### config.mk
export PLATFORM = ihp-sg13g2
export DESIGN_NAME = nibbler_seq_ctrl
export DESIGN_NICKNAME = d
export VERILOG_FILES = /design/src/rtl/nibbler_pkg.sv /design/src/rtl/nibbler_jump_unit.sv /design/src/rtl/nibbler_seq_ctrl.sv
export SDC_FILE = /design/constraint.sdc
export NUM_CORES = 1
export LEC_CHECK = 0
export BUFFER_PORTS_ARGS = -buffer_cell sg13g2_buf_2
export CORE_AREA = 20 20 83 86
export CTS_CLUSTER_DIAMETER = 200
export DETAILED_ROUTE_END_ITERATION = 7
export DIE_AREA = 0 0 103 106
export SLEW_MARGIN = 15
export SYNTH_ARGS = -nofsm -noshare
export SYNTH_HDL_FRONTEND = slang
export SYNTH_HIERARCHICAL = 1
export SYNTH_SLANG_ARGS = --single-unit
export TNS_END_PERCENT = 5
### constraint.sdc
create_clock -name clk -period 0.8 [get_ports clk]
set_input_delay 0.16 -clock clk [delete_from_list [all_inputs] [get_ports clk]]
set_output_delay 0.16 -clock clk [all_outputs]
set_load 0.05 [all_outputs]
### src/rtl/nibbler_pkg.sv
// Shared types and opcode constants for the nibbler sequencer.
// The optional single-step feature is selected with the SINGLE_STEP_EN macro in nibbler_seq_ctrl.
package nibbler_pkg;

  // FSM state encoding; also exported on the phase port.
  typedef enum logic [2:0] {
    IDLE    = 3'd0,
    FETCH   = 3'd1,
    DECODE  = 3'd2,
    EXECUTE = 3'd3,
    HALT    = 3'd4
  } state_t;

  localparam logic [3:0] OP_NOP = 4'h0;
  localparam logic [3:0] OP_JC  = 4'h1;
  localparam logic [3:0] OP_JNZ = 4'h2;
  localparam logic [3:0] OP_JMP = 4'h3;
  localparam logic [3:0] OP_HLT = 4'hF;

  // Any opcode outside the control group goes through the ALU and writes ACC and flags.
  function automatic logic is_alu_op(input logic [3:0] op);
    return !(op inside {OP_NOP, OP_JC, OP_JNZ, OP_JMP, OP_HLT});
  endfunction

  function automatic logic is_hlt_op(input logic [3:0] op);
    return (op == OP_HLT);
  endfunction

endpackage

### src/rtl/nibbler_jump_unit.sv
// Combinational instruction classifier: branch decision plus ALU/HLT class flags.
module nibbler_jump_unit
  import nibbler_pkg::*;
(
  input  logic [3:0] opcode_i,
  input  logic       carry_i,
  input  logic       zero_i,
  output logic       take_o,
  output logic       is_alu_o,
  output logic       is_hlt_o
);

  // Conditional jumps test the flags; JMP always takes.
  always_comb begin
    take_o   = ((opcode_i == OP_JC)  &  carry_i) |
               ((opcode_i == OP_JNZ) & ~zero_i)  |
                (opcode_i == OP_JMP);
    is_alu_o = is_alu_op(opcode_i);
    is_hlt_o = is_hlt_op(opcode_i);
  end

endmodule

### src/rtl/nibbler_seq_ctrl.sv
// Instruction sequencer for the 4-bit datapath: fetch handshake, decode, execute enables,
// retired-instruction counter.
// Build option: SINGLE_STEP_EN enables the edge-armed single-step start from IDLE.
//
// state   | meaning
// IDLE    | waiting for run (or an armed step)
// FETCH   | mem_req high, waiting for mem_ready; IR loads in the ready cycle
// DECODE  | one cycle, jump decision and op class registered
// EXECUTE | one cycle of PC/ACC/flags enables, instruction retires
// HALT    | HLT retired; only reset leaves
module nibbler_seq_ctrl
  import nibbler_pkg::*;
#(
  parameter int CNT_W = 8
) (
  input  logic             clk,
  input  logic             reset,
  input  logic             run,
  input  logic             step,
  input  logic             mem_ready,
  input  logic [3:0]       opcode,
  input  logic             carry,
  input  logic             zero,
  output logic             mem_req,
  output logic             ir_load,
  output logic             pc_inc,
  output logic             pc_load,
  output logic             acc_load,
  output logic             flags_load,
  output logic [2:0]       phase,
  output logic             halted,
  output logic [CNT_W-1:0] instr_cnt
);

  state_t           state_q;
  logic             mem_req_q;
  logic             pc_inc_q;
  logic             pc_load_q;
  logic             alu_load_q;
  logic             halted_q;
  logic             hlt_q;
  logic [CNT_W-1:0] cnt_q;
  logic [CNT_W-1:0] cnt_d;
  logic             start;
  logic             take;
  logic             is_alu;
  logic             is_hlt;

  nibbler_jump_unit u_jump (
    .opcode_i (opcode),
    .carry_i  (carry),
    .zero_i   (zero),
    .take_o   (take),
    .is_alu_o (is_alu),
    .is_hlt_o (is_hlt)
  );

`ifdef SINGLE_STEP_EN
  logic step_armed_q;

  // Re-arm on any low sample of step; consume the arm when a step starts an instruction.
  always_ff @(posedge clk or negedge reset) begin
    if (!reset) begin
      step_armed_q <= 1'b0;
    end else if (!step) begin
      step_armed_q <= 1'b1;
    end else if ((state_q == IDLE) && !run && step_armed_q) begin
      step_armed_q <= 1'b0;
    end
  end

  // Start when free-running, or on an armed step while run is low.
  always_comb begin
    start = run | (step & step_armed_q);
  end
`else
  logic unused_step;

  // step has no function in this build; it is kept only on the port list.
  always_comb begin
    start       = run;
    unused_step = step;
  end
`endif

  // Counter wraps naturally at 2^CNT_W.
  always_comb begin
    cnt_d = cnt_q + CNT_W'(1);
  end

  // Sequencer FSM; enables are registered so they follow the state with no input path.
  always_ff @(posedge clk or negedge reset) begin
    if (!reset) begin
      state_q    <= IDLE;
      mem_req_q  <= 1'b0;
      pc_inc_q   <= 1'b0;
      pc_load_q  <= 1'b0;
      alu_load_q <= 1'b0;
      halted_q   <= 1'b0;
      hlt_q      <= 1'b0;
      cnt_q      <= '0;
    end else begin
      mem_req_q  <= 1'b0;
      pc_inc_q   <= 1'b0;
      pc_load_q  <= 1'b0;
      alu_load_q <= 1'b0;
      case (state_q)
        IDLE: begin
          if (start) begin
            state_q   <= FETCH;
            mem_req_q <= 1'b1;
          end
        end
        FETCH: begin
          if (mem_ready) begin
            state_q <= DECODE;
          end else begin
            mem_req_q <= 1'b1;
          end
        end
        DECODE: begin
          state_q    <= EXECUTE;
          pc_load_q  <= take;
          pc_inc_q   <= ~take & ~is_hlt;
          alu_load_q <= is_alu;
          hlt_q      <= is_hlt;
        end
        EXECUTE: begin
          cnt_q <= cnt_d;
          if (hlt_q) begin
            state_q  <= HALT;
            halted_q <= 1'b1;
          end else if (run) begin
            state_q   <= FETCH;
            mem_req_q <= 1'b1;
          end else begin
            state_q <= IDLE;
          end
        end
        HALT: begin
          state_q <= HALT;
        end
        default: begin
          state_q <= IDLE;
        end
      endcase
    end
  end

  // IR load is the one output allowed to follow mem_ready within the cycle.
  always_comb begin
    mem_req    = mem_req_q;
    ir_load    = (state_q == FETCH) & mem_ready;
    pc_inc     = pc_inc_q;
    pc_load    = pc_load_q;
    acc_load   = alu_load_q;
    flags_load = alu_load_q;
    phase      = state_q;
    halted     = halted_q;
    instr_cnt  = cnt_q;
  end

endmodule
==> metrics.txt, run 1 <==
# TYPE chip_impl_metric gauge
chip_impl_info{name="status",value="finished with violations"} 1
chip_impl_info{name="violations",value="setup timing"} 1
chip_impl_metric{name="clkPwrFrac",unit="%"} 9.4
chip_impl_metric{name="grt_antenna_before_repair",unit=""} 0
chip_impl_metric{name="dr_total_vias",unit=""} 599
chip_impl_metric{name="power_report.internal_total",unit="mW"} 2.28
chip_impl_info{name="crit_family",value="flip-flops"} 1
chip_impl_metric{name="worst-r2r-setup-slack",unit="ns"} -0.07
chip_impl_info{name="critPathLaunchType",value="flip-flop"} 1
chip_impl_metric{name="worstMarginPinSlew",unit="ns"} 0.122
chip_impl_metric{name="vdd_drop_max",unit="uV"} 13500
chip_impl_metric{name="initial_core_util",unit="%"} 36.6
chip_impl_metric{name="critical_path.max_stage_delay",unit="ns"} 0.22
chip_impl_metric{name="slew_headroom",unit="%"} 95.1
chip_impl_info{name="critical_path.cell_chain",value="buf_8, and4_1, buf_8"} 1
chip_impl_metric{name="pre_cts_ws",unit="ns"} 0.00895
chip_impl_info{name="min_path_type",value="in2async"} 1
chip_impl_metric{name="p_leak",unit="nW"} 126
chip_impl_metric{name="row_cnt",unit=""} 16
chip_impl_metric{name="cts_buffer_depth",unit=""} 2
chip_impl_metric{name="clk-insertion-delay-late",unit="ns"} 0.18
chip_impl_info{name="critical_path.most_common_cell",value="sg13g2_buf_8"} 1
chip_impl_metric{name="highest_fanout_seen_on_the_critical_path",unit=""} 3
chip_impl_metric{name="core_area",unit="sq um"} 3770
chip_impl_metric{name="max-cap-violations",unit=""} 0
chip_impl_info{name="cpMaxStageDelayCell",value="sg13g2_dfrbpq_2"} 1
chip_impl_metric{name="final-setup-viol-count",unit=""} 5
chip_impl_metric{name="first_pass_iters",unit=""} 4
chip_impl_info{name="yosys.cell_count.top_type",value="sg13g2_dfrbpq_1"} 1
chip_impl_info{name="post_synth_most_frequent_cells",value="sg13g2_dfrbpq_1, sg13g2_inv_1"} 1
chip_impl_metric{name="wire_length_of_the_first_global_routing_pass",unit="um"} 3870
chip_impl_metric{name="synth-warning-count",unit=""} 4
chip_impl_metric{name="fp.dieW",unit="um"} 103
chip_impl_metric{name="seq_pwr_share",unit="%"} 49.1
chip_impl_info{name="cts_tree",value="done"} 1
chip_impl_metric{name="netlist_instances",unit=""} 70
chip_impl_metric{name="metal3_length",unit="um"} 1210
chip_impl_info{name="synthTopCellsByArea",value="sg13g2_dfrbpq_1, sg13g2_xnor2_1, sg13g2_xor2_1, sg13g2_nor4_2, sg13g2_a21oi_1"} 1
chip_impl_metric{name="num_io_pins",unit=""} 29
chip_impl_metric{name="synth_sequential_area_ratio",unit="%"} 60.3
chip_impl_metric{name="slew_violations",unit=""} 0
chip_impl_metric{name="drt.antenna.violating_nets",unit=""} 0
chip_impl_metric{name="number_of_remaining_drc_errors",unit=""} 0
chip_impl_metric{name="shortest_period_the_worst_path_allows",unit="ns"} 0.882
chip_impl_metric{name="drt_iter0_drc",unit=""} 24
chip_impl_metric{name="tap_cells",unit=""} 0
chip_impl_info{name="timing.rr.start",value="phase[0]$_DFFE_PN0P_"} 1
chip_impl_metric{name="power_per_cell_area",unit="nW/um^2"} 1760
chip_impl_metric{name="die_area",unit="sq um"} 10900
chip_impl_metric{name="place_hpwl",unit="um"} 2010
chip_impl_metric{name="net-switching-power",unit="mW"} 1.14
chip_impl_metric{name="drt-total-wl",unit="um"} 2570
chip_impl_metric{name="netSwitchingFraction",unit="%"} 33.3
chip_impl_metric{name="clk_pin_slew",unit="ns"} 0.06
chip_impl_metric{name="fp.dieH",unit="um"} 106
chip_impl_metric{name="drt-wirelength-per-cell",unit="um"} 21.8
chip_impl_metric{name="fraction_of_layout_instances_using_a_drive_strength_above_1",unit="%"} 49.2
chip_impl_metric{name="cts_num_sinks",unit=""} 17
chip_impl_metric{name="port_buffers",unit=""} 27
chip_impl_metric{name="worst_slack",unit="ns"} -0.0817
chip_impl_metric{name="p_comb_share",unit="%"} 41.6
chip_impl_info{name="capture_point_of_the_worst_reg_to_reg_path",value="instr_cnt[2]$_DFFE_PN0P_"} 1
chip_impl_metric{name="synthToLayoutAreaGrowth",unit="%"} 40.6
chip_impl_metric{name="route.metal4.wl",unit="um"} 3
chip_impl_metric{name="syn-cell-area",unit="sq um"} 1380
chip_impl_metric{name="worst_hold_slack",unit="ns"} 0.175
chip_impl_metric{name="critical_path_required",unit="ns"} 0.64
chip_impl_info{name="worst_setup_path_end_kind",value="primary output"} 1
chip_impl_metric{name="synth_top_area_share",unit="%"} 60.3
chip_impl_metric{name="gpl.final_weighted_congestion",unit=""} 0.563
chip_impl_metric{name="antennaDiodeCount",unit=""} 0
chip_impl_metric{name="htree_num_levels",unit=""} 2
chip_impl_info{name="rsz0062_at_grt",value="yes"} 1
chip_impl_metric{name="timing.clock.skew",unit="ns"} 0.00543
chip_impl_metric{name="period_share",unit="%"} 110
chip_impl_metric{name="timing_hold_violations_final",unit=""} 0
chip_impl_info{name="yosys.area.top_type",value="sg13g2_dfrbpq_1"} 1
chip_impl_metric{name="cts_made_buffers",unit=""} 5
chip_impl_metric{name="number_of_max_fanout_violations_in_the_final_report",unit=""} 0
chip_impl_metric{name="ys_seq_elements",unit=""} 17
chip_impl_metric{name="wirelength_metal2",unit="um"} 1360
chip_impl_metric{name="grt-ovfl-total",unit=""} 0
chip_impl_info{name="cts_root_buf",value="sg13g2_buf_2"} 1
chip_impl_metric{name="grt_pass1_vias",unit=""} 632
chip_impl_metric{name="grtUsageTotal",unit="%"} 3.39
chip_impl_metric{name="timing.critical_path.buf_inv",unit=""} 2
chip_impl_metric{name="synthesis.area_per_instance",unit="sq um"} 19.7
chip_impl_info{name="commonest_register_cell_after_synthesis",value="sg13g2_dfrbpq_1"} 1
chip_impl_metric{name="critical_path_arrival",unit="ns"} 0.72
chip_impl_metric{name="netlist-cell-type-count",unit=""} 22
chip_impl_info{name="path_class",value="reg2out"} 1
chip_impl_metric{name="layout.nets",unit=""} 128
chip_impl_metric{name="post_drt_via_cell_ratio",unit=""} 5.08
chip_impl_metric{name="postSynthNetCount",unit=""} 81
chip_impl_metric{name="grt_max_degree",unit=""} 9
chip_impl_metric{name="maxClockFrequency",unit="GHz"} 1.13
chip_impl_metric{name="ff2ff_path_depth",unit=""} 6
placed cells by master (no fill, tap or decap), types with 3 or more instances in the layout:
master,Yosys,final
sg13g2_xor2_1,4,4
sg13g2_buf_8,0,6
sg13g2_nor3_2,0,3
sg13g2_xnor2_1,4,4
sg13g2_nor2_2,0,3
sg13g2_a21oi_1,4,4
sg13g2_o21ai_1,4,4
sg13g2_buf_2,1,34
sg13g2_dfrbpq_2,0,8
sg13g2_buf_1,1,6
sg13g2_inv_1,6,9
sg13g2_dfrbpq_1,17,9
routing by layer:
metal	track usage, %	vias up	part of all wire, %
Metal1	-	343	-
Metal2	8.00	254	53
Metal3	5.86	2	47
Metal4	0	0	0.12
Metal5	0	-	0
final cells by class:
| cell class | instances | area, sq um |
|---|---|---|
| Clock buffer | 5 | 45.4 |
| Timing Repair Buffer | 42 | 463 |
| Clock inverter | 3 | 16.3 |
| Multi-Input combinational cell | 45 | 537 |
| Fill cell | 224 | 1830 |
| Sequential cell | 17 | 847 |
| Inverter | 6 | 32.7 |
repair_timing:
action                                 CTS  global route
pin swaps                                3             3
endpoints found under the hold margin    0             0
setup buffers                            2             2
gates resized for setup                 10            10
hold buffers                             0             0
gates cloned                             0             0
setup endpoints to repair                6            15
flip-flops by register name, indices dropped and copies added (netlist names):
signal,count
pc_inc,1
pc_load,1
mem_req,1
hlt_q,1
halted,1
instr_cnt,8
acc_load,1
phase,3
power by group through the flow:
| stage | Sequential, mW | Combinational [mW] | Clock, mW |
|---|---|---|---|
| 2_1_floorplan | 2.09 | 0.372 | 0 |
| 3_3_place_gp | 1.69 | 1.15 | 0 |
| 3_5_place_dp | 1.70 | 1.15 | 0 |
| 4_1_cts | 1.67 | 1.31 | 0.330 |
| 5_1_grt | 1.71 | 1.51 | 0.357 |
| 6_report | 1.68 | 1.42 | 0.320 |
how the worst max path moves through the flow:
stage / startpoint / endpoint / depth (start not counted)
after floorplan: phase[1]$_DFFE_PN0P_ / instr_cnt[6]$_DFFE_PN0P_ / 4
after global placement: phase[2]$_DFFE_PN0P_ / instr_cnt[6]$_DFFE_PN0P_ / 4
after detailed placement: phase[2]$_DFFE_PN0P_ / instr_cnt[7]$_DFFE_PN0P_ / 4
after CTS: phase[0]$_DFFE_PN0P_ / instr_cnt[6]$_DFFE_PN0P_ / 5
after global routing: phase[0]$_DFFE_PN0P_ / ir_load / 3
final: phase[0]$_DFFE_PN0P_ / ir_load / 3
cell families after synthesis:
family                 synth area share (%)
AO/OA/AOI/OAI                          5.26
XOR/XNOR                               8.41
buffers and inverters                  3.55
flip-flops                             60.3
multiplexers                           1.31
AND/OR/NAND/NOR                        21.2
worst register-to-register path, stage by stage, from the launching register on:
cell and delay (ns):
sg13g2_dfrbpq_2 0.22, sg13g2_buf_8 0.08, sg13g2_nand3b_1 0.08, sg13g2_buf_4 0.12, sg13g2_buf_1 0.08, sg13g2_nor3_2 0.08
sg13g2_xor2_1 0.11
through the flow:
| step | std cells | area, sq um | total power, mW | TNS, ns | util [%] |
|---|---|---|---|---|---|
| floorplan | 70 | 1400 | 2.46 | -0.295 | - |
| global placement | 106 | 1720 | 2.83 | 0 | 45.5 |
| detailed placement | 106 | 1720 | 2.85 | 0 | 45.5 |
| CTS | 116 | 1860 | 3.31 | -0.407 | 49.2 |
| global route | 118 | 1940 | 3.57 | -0.869 | 51.4 |
| finish | 118 | 1940 | 3.42 | -0.236 | 51.4 |
(Power assumes the default switching activity.)
==> run 2: changes to the inputs <==
--- a/config.mk
+++ b/config.mk
@@ -5,6 +5,7 @@
 export SDC_FILE = /design/constraint.sdc
 export NUM_CORES = 1
 export LEC_CHECK = 0
+export ABC_AREA = 1
 export BUFFER_PORTS_ARGS = -buffer_cell sg13g2_buf_2
 export CORE_AREA = 20 20 83 86
 export CTS_CLUSTER_DIAMETER = 200
==> run 2 against run 1 <==
Against the previous run: the run still ends with setup timing unresolved; clock-buffer cell count stayed put; die area stayed put; first-iteration DRC count grew to 2.5 times the previous value; cell count is 14% higher; critical endpoint unchanged; highest routed layer unchanged.
==> metrics.txt, run 2 <==
# TYPE chip_impl_metric gauge
chip_impl_info{name="status",value="finished with violations"} 1
chip_impl_info{name="violations",value="setup timing"} 1
chip_impl_info{name="worst_setup_path_end_kind",value="primary output"} 1
chip_impl_metric{name="muxShareOfSynthArea",unit="%"} 1.25
chip_impl_metric{name="p_leak",unit="nW"} 120
chip_impl_metric{name="critical_path_arrival",unit="ns"} 0.74
chip_impl_metric{name="cts_buffer_depth",unit=""} 2
chip_impl_info{name="path_class",value="reg2out"} 1
chip_impl_info{name="yosys.area.top_type",value="sg13g2_dfrbpq_1"} 1
chip_impl_metric{name="critical_path.max_stage_delay",unit="ns"} 0.22
chip_impl_metric{name="antennaDiodeCount",unit=""} 0
chip_impl_metric{name="wire_length_of_the_first_global_routing_pass",unit="um"} 4770
chip_impl_metric{name="fp.dieH",unit="um"} 106
chip_impl_metric{name="drt-total-wl",unit="um"} 2940
chip_impl_metric{name="worst_slack",unit="ns"} -0.101
chip_impl_info{name="commonest_register_cell_after_synthesis",value="sg13g2_dfrbpq_1"} 1
chip_impl_metric{name="synth-compound-area-share",unit="%"} 3.13
chip_impl_info{name="cts_root_buf",value="sg13g2_buf_2"} 1
chip_impl_metric{name="synth-warning-count",unit=""} 4
chip_impl_metric{name="slew_violations",unit=""} 0
chip_impl_metric{name="power_per_cell_area",unit="nW/um^2"} 1710
chip_impl_info{name="layout_common_cells",value="sg13g2_buf_2, sg13g2_inv_1, sg13g2_nand2_1, sg13g2_dfrbpq_1, sg13g2_buf_1"} 1
chip_impl_metric{name="cts_num_sinks",unit=""} 17
chip_impl_metric{name="core_area",unit="sq um"} 3770
chip_impl_metric{name="numPlacedInstances",unit=""} 118
chip_impl_metric{name="number_of_remaining_drc_errors",unit=""} 0
chip_impl_metric{name="vdd_drop_max",unit="uV"} 23500
chip_impl_info{name="synthTopCellsByArea",value="sg13g2_dfrbpq_1, sg13g2_nand2_1, sg13g2_xnor2_1, sg13g2_nand3_1, sg13g2_nor2b_1"} 1
chip_impl_info{name="min_path_type",value="in2async"} 1
chip_impl_metric{name="die_area",unit="sq um"} 10900
chip_impl_metric{name="synth_top_area_share",unit="%"} 57.4
chip_impl_metric{name="row_cnt",unit=""} 16
chip_impl_metric{name="dr_total_vias",unit=""} 694
chip_impl_metric{name="timing.clock.skew",unit="ns"} 0.00994
chip_impl_metric{name="clk_pin_slew",unit="ns"} 0.06
chip_impl_metric{name="fp.dieW",unit="um"} 103
chip_impl_metric{name="final-setup-viol-count",unit=""} 16
chip_impl_metric{name="period_share",unit="%"} 113
chip_impl_metric{name="grt_antenna_before_repair",unit=""} 0
chip_impl_metric{name="synthToLayoutAreaGrowth",unit="%"} 37.6
chip_impl_metric{name="netlist-cell-type-count",unit=""} 21
chip_impl_metric{name="final_cell_count_no_fill",unit=""} 134
chip_impl_metric{name="finish.instance_area",unit="sq um"} 2000
chip_impl_metric{name="critical_path_required",unit="ns"} 0.64
chip_impl_metric{name="syn-cell-area",unit="sq um"} 1450
chip_impl_metric{name="slew_headroom",unit="%"} 92.0
chip_impl_metric{name="drt.antenna.violating_nets",unit=""} 0
chip_impl_metric{name="num_io_pins",unit=""} 29
chip_impl_info{name="post_synth_most_frequent_cells",value="sg13g2_dfrbpq_1, sg13g2_nand2_1, sg13g2_inv_1"} 1
chip_impl_metric{name="grt_max_degree",unit=""} 9
chip_impl_metric{name="post_drt_via_cell_ratio",unit=""} 5.18
chip_impl_metric{name="port_buffers",unit=""} 27
chip_impl_metric{name="highest_fanout_seen_on_the_critical_path",unit=""} 2
chip_impl_info{name="layout.cells.most_common",value="sg13g2_buf_2"} 1
chip_impl_metric{name="netlist_instances",unit=""} 84
chip_impl_metric{name="fraction_of_layout_instances_using_a_drive_strength_above_1",unit="%"} 46.3
chip_impl_metric{name="grt_pass1_vias",unit=""} 726
chip_impl_metric{name="p_comb_share",unit="%"} 41.9
chip_impl_metric{name="seq_pwr_share",unit="%"} 48.6
chip_impl_metric{name="drt_iter0_drc",unit=""} 61
chip_impl_metric{name="drt-wirelength-per-cell",unit="um"} 21.9
chip_impl_metric{name="fillerInstances",unit=""} 237
chip_impl_info{name="critical_path.cell_chain",value="inv_8, nand3_1, nor2_2, buf_8"} 1
chip_impl_metric{name="synth_sequential_area_ratio",unit="%"} 57.4
chip_impl_metric{name="max-cap-violations",unit=""} 0
chip_impl_metric{name="initial_core_util",unit="%"} 38.5
chip_impl_info{name="timing.rr.start",value="phase[2]$_DFFE_PN0P_"} 1
chip_impl_metric{name="power_report.internal_total",unit="mW"} 2.24
chip_impl_metric{name="tap_cells",unit=""} 0
chip_impl_metric{name="hold_buffers",unit=""} 0
chip_impl_metric{name="area.sequential",unit="sq um"} 846
chip_impl_metric{name="place_area",unit="sq um"} 1770
chip_impl_info{name="timing.critical_path.from",value="phase[2]$_DFFE_PN0P_"} 1
chip_impl_metric{name="total_area_of_multi_input_combinational_cells",unit="sq um"} 559
chip_impl_metric{name="timing_hold_violations_final",unit=""} 0
chip_impl_metric{name="post_synth_and_or_nand_nor_area_fraction",unit="%"} 27.5
chip_impl_metric{name="layout.nets",unit=""} 144
chip_impl_info{name="combinational_family_with_the_most_area_after_synthesis",value="simple AND/OR/NAND/NOR gates"} 1
chip_impl_metric{name="place_hpwl",unit="um"} 2190
chip_impl_metric{name="grtUsageTotal",unit="%"} 4.19
chip_impl_metric{name="synthesis.area_per_instance",unit="sq um"} 17.3
chip_impl_metric{name="largest_register_ff_count",unit=""} 8
chip_impl_metric{name="postSynthNetCount",unit=""} 95
chip_impl_info{name="yosys.cell_count.top_type",value="sg13g2_dfrbpq_1"} 1
chip_impl_metric{name="htree_num_levels",unit=""} 2
chip_impl_metric{name="synth_xor_area_share",unit="%"} 5.00
chip_impl_metric{name="number_of_max_fanout_violations_in_the_final_report",unit=""} 0
chip_impl_metric{name="finish.utilization",unit="%"} 52.9
chip_impl_metric{name="worstMarginPinSlew",unit="ns"} 0.200
chip_impl_info{name="cts_tree",value="done"} 1
chip_impl_metric{name="clkPwrFrac",unit="%"} 9.5
chip_impl_info{name="cpMaxStageDelayCell",value="sg13g2_dfrbpq_2"} 1
chip_impl_metric{name="net-switching-power",unit="mW"} 1.18
chip_impl_metric{name="total_power",unit="mW"} 3.42
chip_impl_metric{name="netSwitchingFraction",unit="%"} 34.5
chip_impl_metric{name="maxClockFrequency",unit="GHz"} 1.11
chip_impl_metric{name="shortest_period_the_worst_path_allows",unit="ns"} 0.901
chip_impl_metric{name="grt-ovfl-total",unit=""} 0
chip_impl_metric{name="clk-insertion-delay-late",unit="ns"} 0.19
chip_impl_info{name="rsz0062_at_grt",value="yes"} 1
chip_impl_info{name="critPathLaunchType",value="flip-flop"} 1
chip_impl_metric{name="cts_made_buffers",unit=""} 5
chip_impl_metric{name="gpl.final_weighted_congestion",unit=""} 0.523
chip_impl_metric{name="ys_seq_elements",unit=""} 17
chip_impl_metric{name="first_pass_iters",unit=""} 4
-- run 2: logic make-up (layout without fill, tap and decap cells) --
kind of cell,Yosys count,in the layout
and+or+nand+nor,44,44
DFF,17,17
buffers and inverters,12,62
AOI/OAI and AO/OA,5,5
xor gates and xnor gates,5,5
muxes,1,1
-- run 2: critical path: cells and delay by family (launching register included) --
kind                   cells  cell delay (ns)
DFF                        1             0.22
and+or+nand+nor            2             0.20
buffers and inverters      2             0.13
-- run 2: area by class of cell --
class,instances,share of cell area [%]
Sequential cell,17,42.3
Multi-Input combinational cell,55,28.0
Timing Repair Buffer,43,22.5
Inverter,11,4.09
Clock buffer,5,2.27
Clock inverter,3,0.817
-- run 2: timing repair --
item                                    CTS  global route
resized for setup                        13             6
pin swaps                                 4             0
endpoints found under the setup margin    6            21
setup buffers                             7             1
-- run 2: path summary, 6_finish.rpt --
check	end	slack, ns	cells after the start
setup / recovery	ir_load	-0.10	4
setup reg to reg	instr_cnt[2]$_DFFE_PN0P_	-0.09	6
hold reg to reg	instr_cnt[7]$_DFFE_PN0P_	0.28	1
max in group asynchronous	pc_load$_DFF_PN0_	0.44	2
hold / removal	instr_cnt[3]$_DFFE_PN0P_	0.16	1
min in group clk	phase[0]$_DFFE_PN0P_	0.19	3
-- run 2: through the flow --
step / setup slack [ns] / setup TNS, ns / hold slack, ns
3_5_place_dp: -0.00821 / -0.00821 / 0.272
4_1_cts: -0.125 / -0.803 / 0.158
6_report: -0.101 / -0.925 / 0.163
5_1_grt: -0.171 / -2.20 / 0.136
3_3_place_gp: 0.0240 / 0 / 0.269
2_1_floorplan: -0.0285 / -0.0744 / 0.257
-- run 2: per-layer routing --
| layer | global-route usage, % | wire length [um] |
|---|---|---|
| Metal2 | 11.4 | 1710 |
| Metal3 | 6.19 | 1170 |
| Metal4 | 0 | 65 |
| Metal5 | 0 | 0 |
-- run 2: power by group through the flow --
stage          logic [mW]  clock network, mW  registers [mW]
2_1_floorplan       0.402                  0            2.10
3_3_place_gp         1.17                  0            1.69
3_5_place_dp         1.19                  0            1.70
4_1_cts              1.37              0.332            1.66
5_1_grt              1.55              0.380            1.69
6_report             1.43              0.325            1.66
==> run 3: changes to the inputs <==
==> constraint.sdc (replaced) <==
create_clock -name clk -period 0.8 [get_ports clk]
set_input_delay 0.08 -clock clk [delete_from_list [all_inputs] [get_ports clk]]
set_output_delay 0.08 -clock clk [all_outputs]
set_load 0.05 [all_outputs]
==> run 3 against run 2 <==
Against the previous run: the run still ends with setup timing unresolved; combinational power about the same; die area is the same; cell count grew 3.0%; critical path type is now reg2reg.
==> metrics.txt, run 3 (synthesized netlist as in run 2, its figures left out) <==
# TYPE chip_impl_metric gauge
chip_impl_info{name="status",value="finished with violations"} 1
chip_impl_info{name="violations",value="setup timing"} 1
chip_impl_metric{name="number_of_remaining_drc_errors",unit=""} 0
chip_impl_metric{name="die_area",unit="sq um"} 10900
chip_impl_metric{name="wire_length_of_the_first_global_routing_pass",unit="um"} 4490
chip_impl_metric{name="largest_register_ff_count",unit=""} 8
chip_impl_metric{name="num_io_pins",unit=""} 29
chip_impl_metric{name="fp.dieH",unit="um"} 106
chip_impl_metric{name="max-cap-violations",unit=""} 0
chip_impl_metric{name="drt_iter0_drc",unit=""} 43
chip_impl_info{name="cts_root_buf",value="sg13g2_buf_2"} 1
chip_impl_metric{name="fillerInstances",unit=""} 224
chip_impl_metric{name="fraction_of_layout_instances_using_a_drive_strength_above_1",unit="%"} 44.9
chip_impl_metric{name="worst_slack",unit="ns"} -0.0467
chip_impl_metric{name="grt_antenna_before_repair",unit=""} 0
chip_impl_metric{name="finish.instance_area",unit="sq um"} 2020
chip_impl_info{name="layout_common_cells",value="sg13g2_buf_2, sg13g2_buf_1, sg13g2_inv_1, sg13g2_dfrbpq_1, sg13g2_nand2_1"} 1
chip_impl_metric{name="drt.antenna.violating_nets",unit=""} 0
chip_impl_metric{name="fp.dieW",unit="um"} 103
chip_impl_metric{name="setup_tns",unit="ns"} -0.149
chip_impl_metric{name="drt-total-wl",unit="um"} 2940
chip_impl_metric{name="maxClockFrequency",unit="GHz"} 1.18
chip_impl_metric{name="total_area_of_multi_input_combinational_cells",unit="sq um"} 573
chip_impl_metric{name="shortest_period_the_worst_path_allows",unit="ns"} 0.847
chip_impl_metric{name="port_buffers",unit=""} 27
chip_impl_metric{name="final-setup-viol-count",unit=""} 6
chip_impl_metric{name="cts_buffer_depth",unit=""} 2
chip_impl_info{name="layout.cells.most_common",value="sg13g2_buf_2"} 1
chip_impl_metric{name="core_area",unit="sq um"} 3770
chip_impl_metric{name="drt-wirelength-per-cell",unit="um"} 21.3
chip_impl_metric{name="number_of_max_fanout_violations_in_the_final_report",unit=""} 0
chip_impl_metric{name="tap_cells",unit=""} 0
chip_impl_metric{name="final_cell_count_no_fill",unit=""} 138
chip_impl_metric{name="hold_buffers",unit=""} 0
chip_impl_metric{name="place_hpwl",unit="um"} 2170
chip_impl_metric{name="numPlacedInstances",unit=""} 120
chip_impl_metric{name="post_drt_via_cell_ratio",unit=""} 5.33
chip_impl_metric{name="highest_fanout_seen_on_the_critical_path",unit=""} 5
chip_impl_info{name="worst_setup_path_end_kind",value="flip-flop"} 1
chip_impl_metric{name="gpl.final_weighted_congestion",unit=""} 0.507
chip_impl_metric{name="slew_violations",unit=""} 0
chip_impl_metric{name="synthToLayoutAreaGrowth",unit="%"} 39.0
chip_impl_metric{name="power_per_cell_area",unit="nW/um^2"} 1700
chip_impl_info{name="critPathLaunchType",value="flip-flop"} 1
chip_impl_metric{name="slew_headroom",unit="%"} 92.3
chip_impl_metric{name="p_leak",unit="nW"} 121
chip_impl_metric{name="total_power",unit="mW"} 3.44
chip_impl_metric{name="grt_pass1_vias",unit=""} 713
chip_impl_metric{name="grt-ovfl-total",unit=""} 0
chip_impl_info{name="rsz0062_at_grt",value="yes"} 1
chip_impl_metric{name="critical_path_required",unit="ns"} 0.87
chip_impl_metric{name="timing.clock.skew",unit="ns"} 0.00815
chip_impl_metric{name="clk-insertion-delay-late",unit="ns"} 0.19
chip_impl_metric{name="grtUsageTotal",unit="%"} 4.03
chip_impl_metric{name="cts_made_buffers",unit=""} 5
chip_impl_metric{name="dr_total_vias",unit=""} 736
chip_impl_metric{name="grt_max_degree",unit=""} 9
chip_impl_metric{name="worstMarginPinSlew",unit="ns"} 0.194
chip_impl_metric{name="vdd_drop_max",unit="uV"} 11800
chip_impl_metric{name="timing_hold_violations_final",unit=""} 0
chip_impl_metric{name="place_area",unit="sq um"} 1790
chip_impl_info{name="cts_tree",value="done"} 1
chip_impl_info{name="min_path_type",value="in2reg"} 1
chip_impl_info{name="path_class",value="reg2reg"} 1
chip_impl_metric{name="first_pass_iters",unit=""} 4
chip_impl_metric{name="critical_path_arrival",unit="ns"} 0.92
chip_impl_metric{name="initial_core_util",unit="%"} 38.5
chip_impl_metric{name="row_cnt",unit=""} 16
chip_impl_metric{name="area.sequential",unit="sq um"} 846
chip_impl_metric{name="period_share",unit="%"} 106
chip_impl_metric{name="htree_num_levels",unit=""} 2
chip_impl_metric{name="cts_num_sinks",unit=""} 17
chip_impl_metric{name="antennaDiodeCount",unit=""} 0
chip_impl_metric{name="finish.utilization",unit="%"} 53.5
chip_impl_metric{name="layout.nets",unit=""} 148
chip_impl_metric{name="clk_pin_slew",unit="ns"} 0.06
-- run 3: cell type report --
cell class                 instances  area share [%]
sequential                        17            41.9
timing repair buffer              47            22.4
inverter                          11            4.23
clock inverter                     3           0.809
clock buffer                       5            2.25
multi-input combinational         55            28.4
-- run 3: where the power goes --
| part | switching (mW) | internal [mW] |
|---|---|---|
| registers | 0.114 | 1.55 |
| logic | 0.887 | 0.562 |
| clock network | 0.194 | 0.135 |
| total | 1.19 | 2.24 |
-- run 3: worst max-delay path: stages (launching register included) --
cell and delay, ns:
sg13g2_dfrbpq_2 0.21, sg13g2_buf_2 0.08, sg13g2_nand2_2 0.05, sg13g2_nor2_2 0.10, sg13g2_buf_2 0.11, sg13g2_nand3_1 0.08, sg13g2_nand2_1 0.05, sg13g2_nand2_1 0.04
-- run 3: worst paths after layout --
kind / start / endpoint / slack (ns) / cells past startpoint
max in group asynchronous: reset / instr_cnt[7]$_DFFE_PN0P_ / 0.48 / 2
hold reg to reg: halted$_DFFE_PN0P_ / halted$_DFFE_PN0P_ / 0.29 / 1
setup reg to reg: phase[0]$_DFFE_PN0P_ / instr_cnt[6]$_DFFE_PN0P_ / -0.05 / 7
hold / removal: run / phase[0]$_DFFE_PN0P_ / 0.10 / 3
min in group asynchronous: reset / hlt_q$_DFFE_PN0P_ / 0.12 / 1
setup / recovery: phase[0]$_DFFE_PN0P_ / instr_cnt[6]$_DFFE_PN0P_ / -0.05 / 7
-- run 3: per-stage QoR --
stage	hold WS, ns	worst slack, ns
floorplan	0.177	-0.0285
global placement	0.269	0.0278
detailed placement	0.277	0.0323
CTS	0.0980	-0.0446
global route	0.0935	-0.115
finish	0.103	-0.0467
-- run 3: repair_timing --
item / in CTS / in global routing
setup buffers: 6 / 5
setup endpoints to repair: 1 / 19
pin swaps: 5 / 3
resized for setup: 5 / 10
-- run 3: per-layer routing --
metal | GRT usage [%] | wire length [um]
Metal5 | 0 | 0
Metal4 | 0 | 78
Metal3 | 5.96 | 1280
Metal2 | 10.9 | 1580
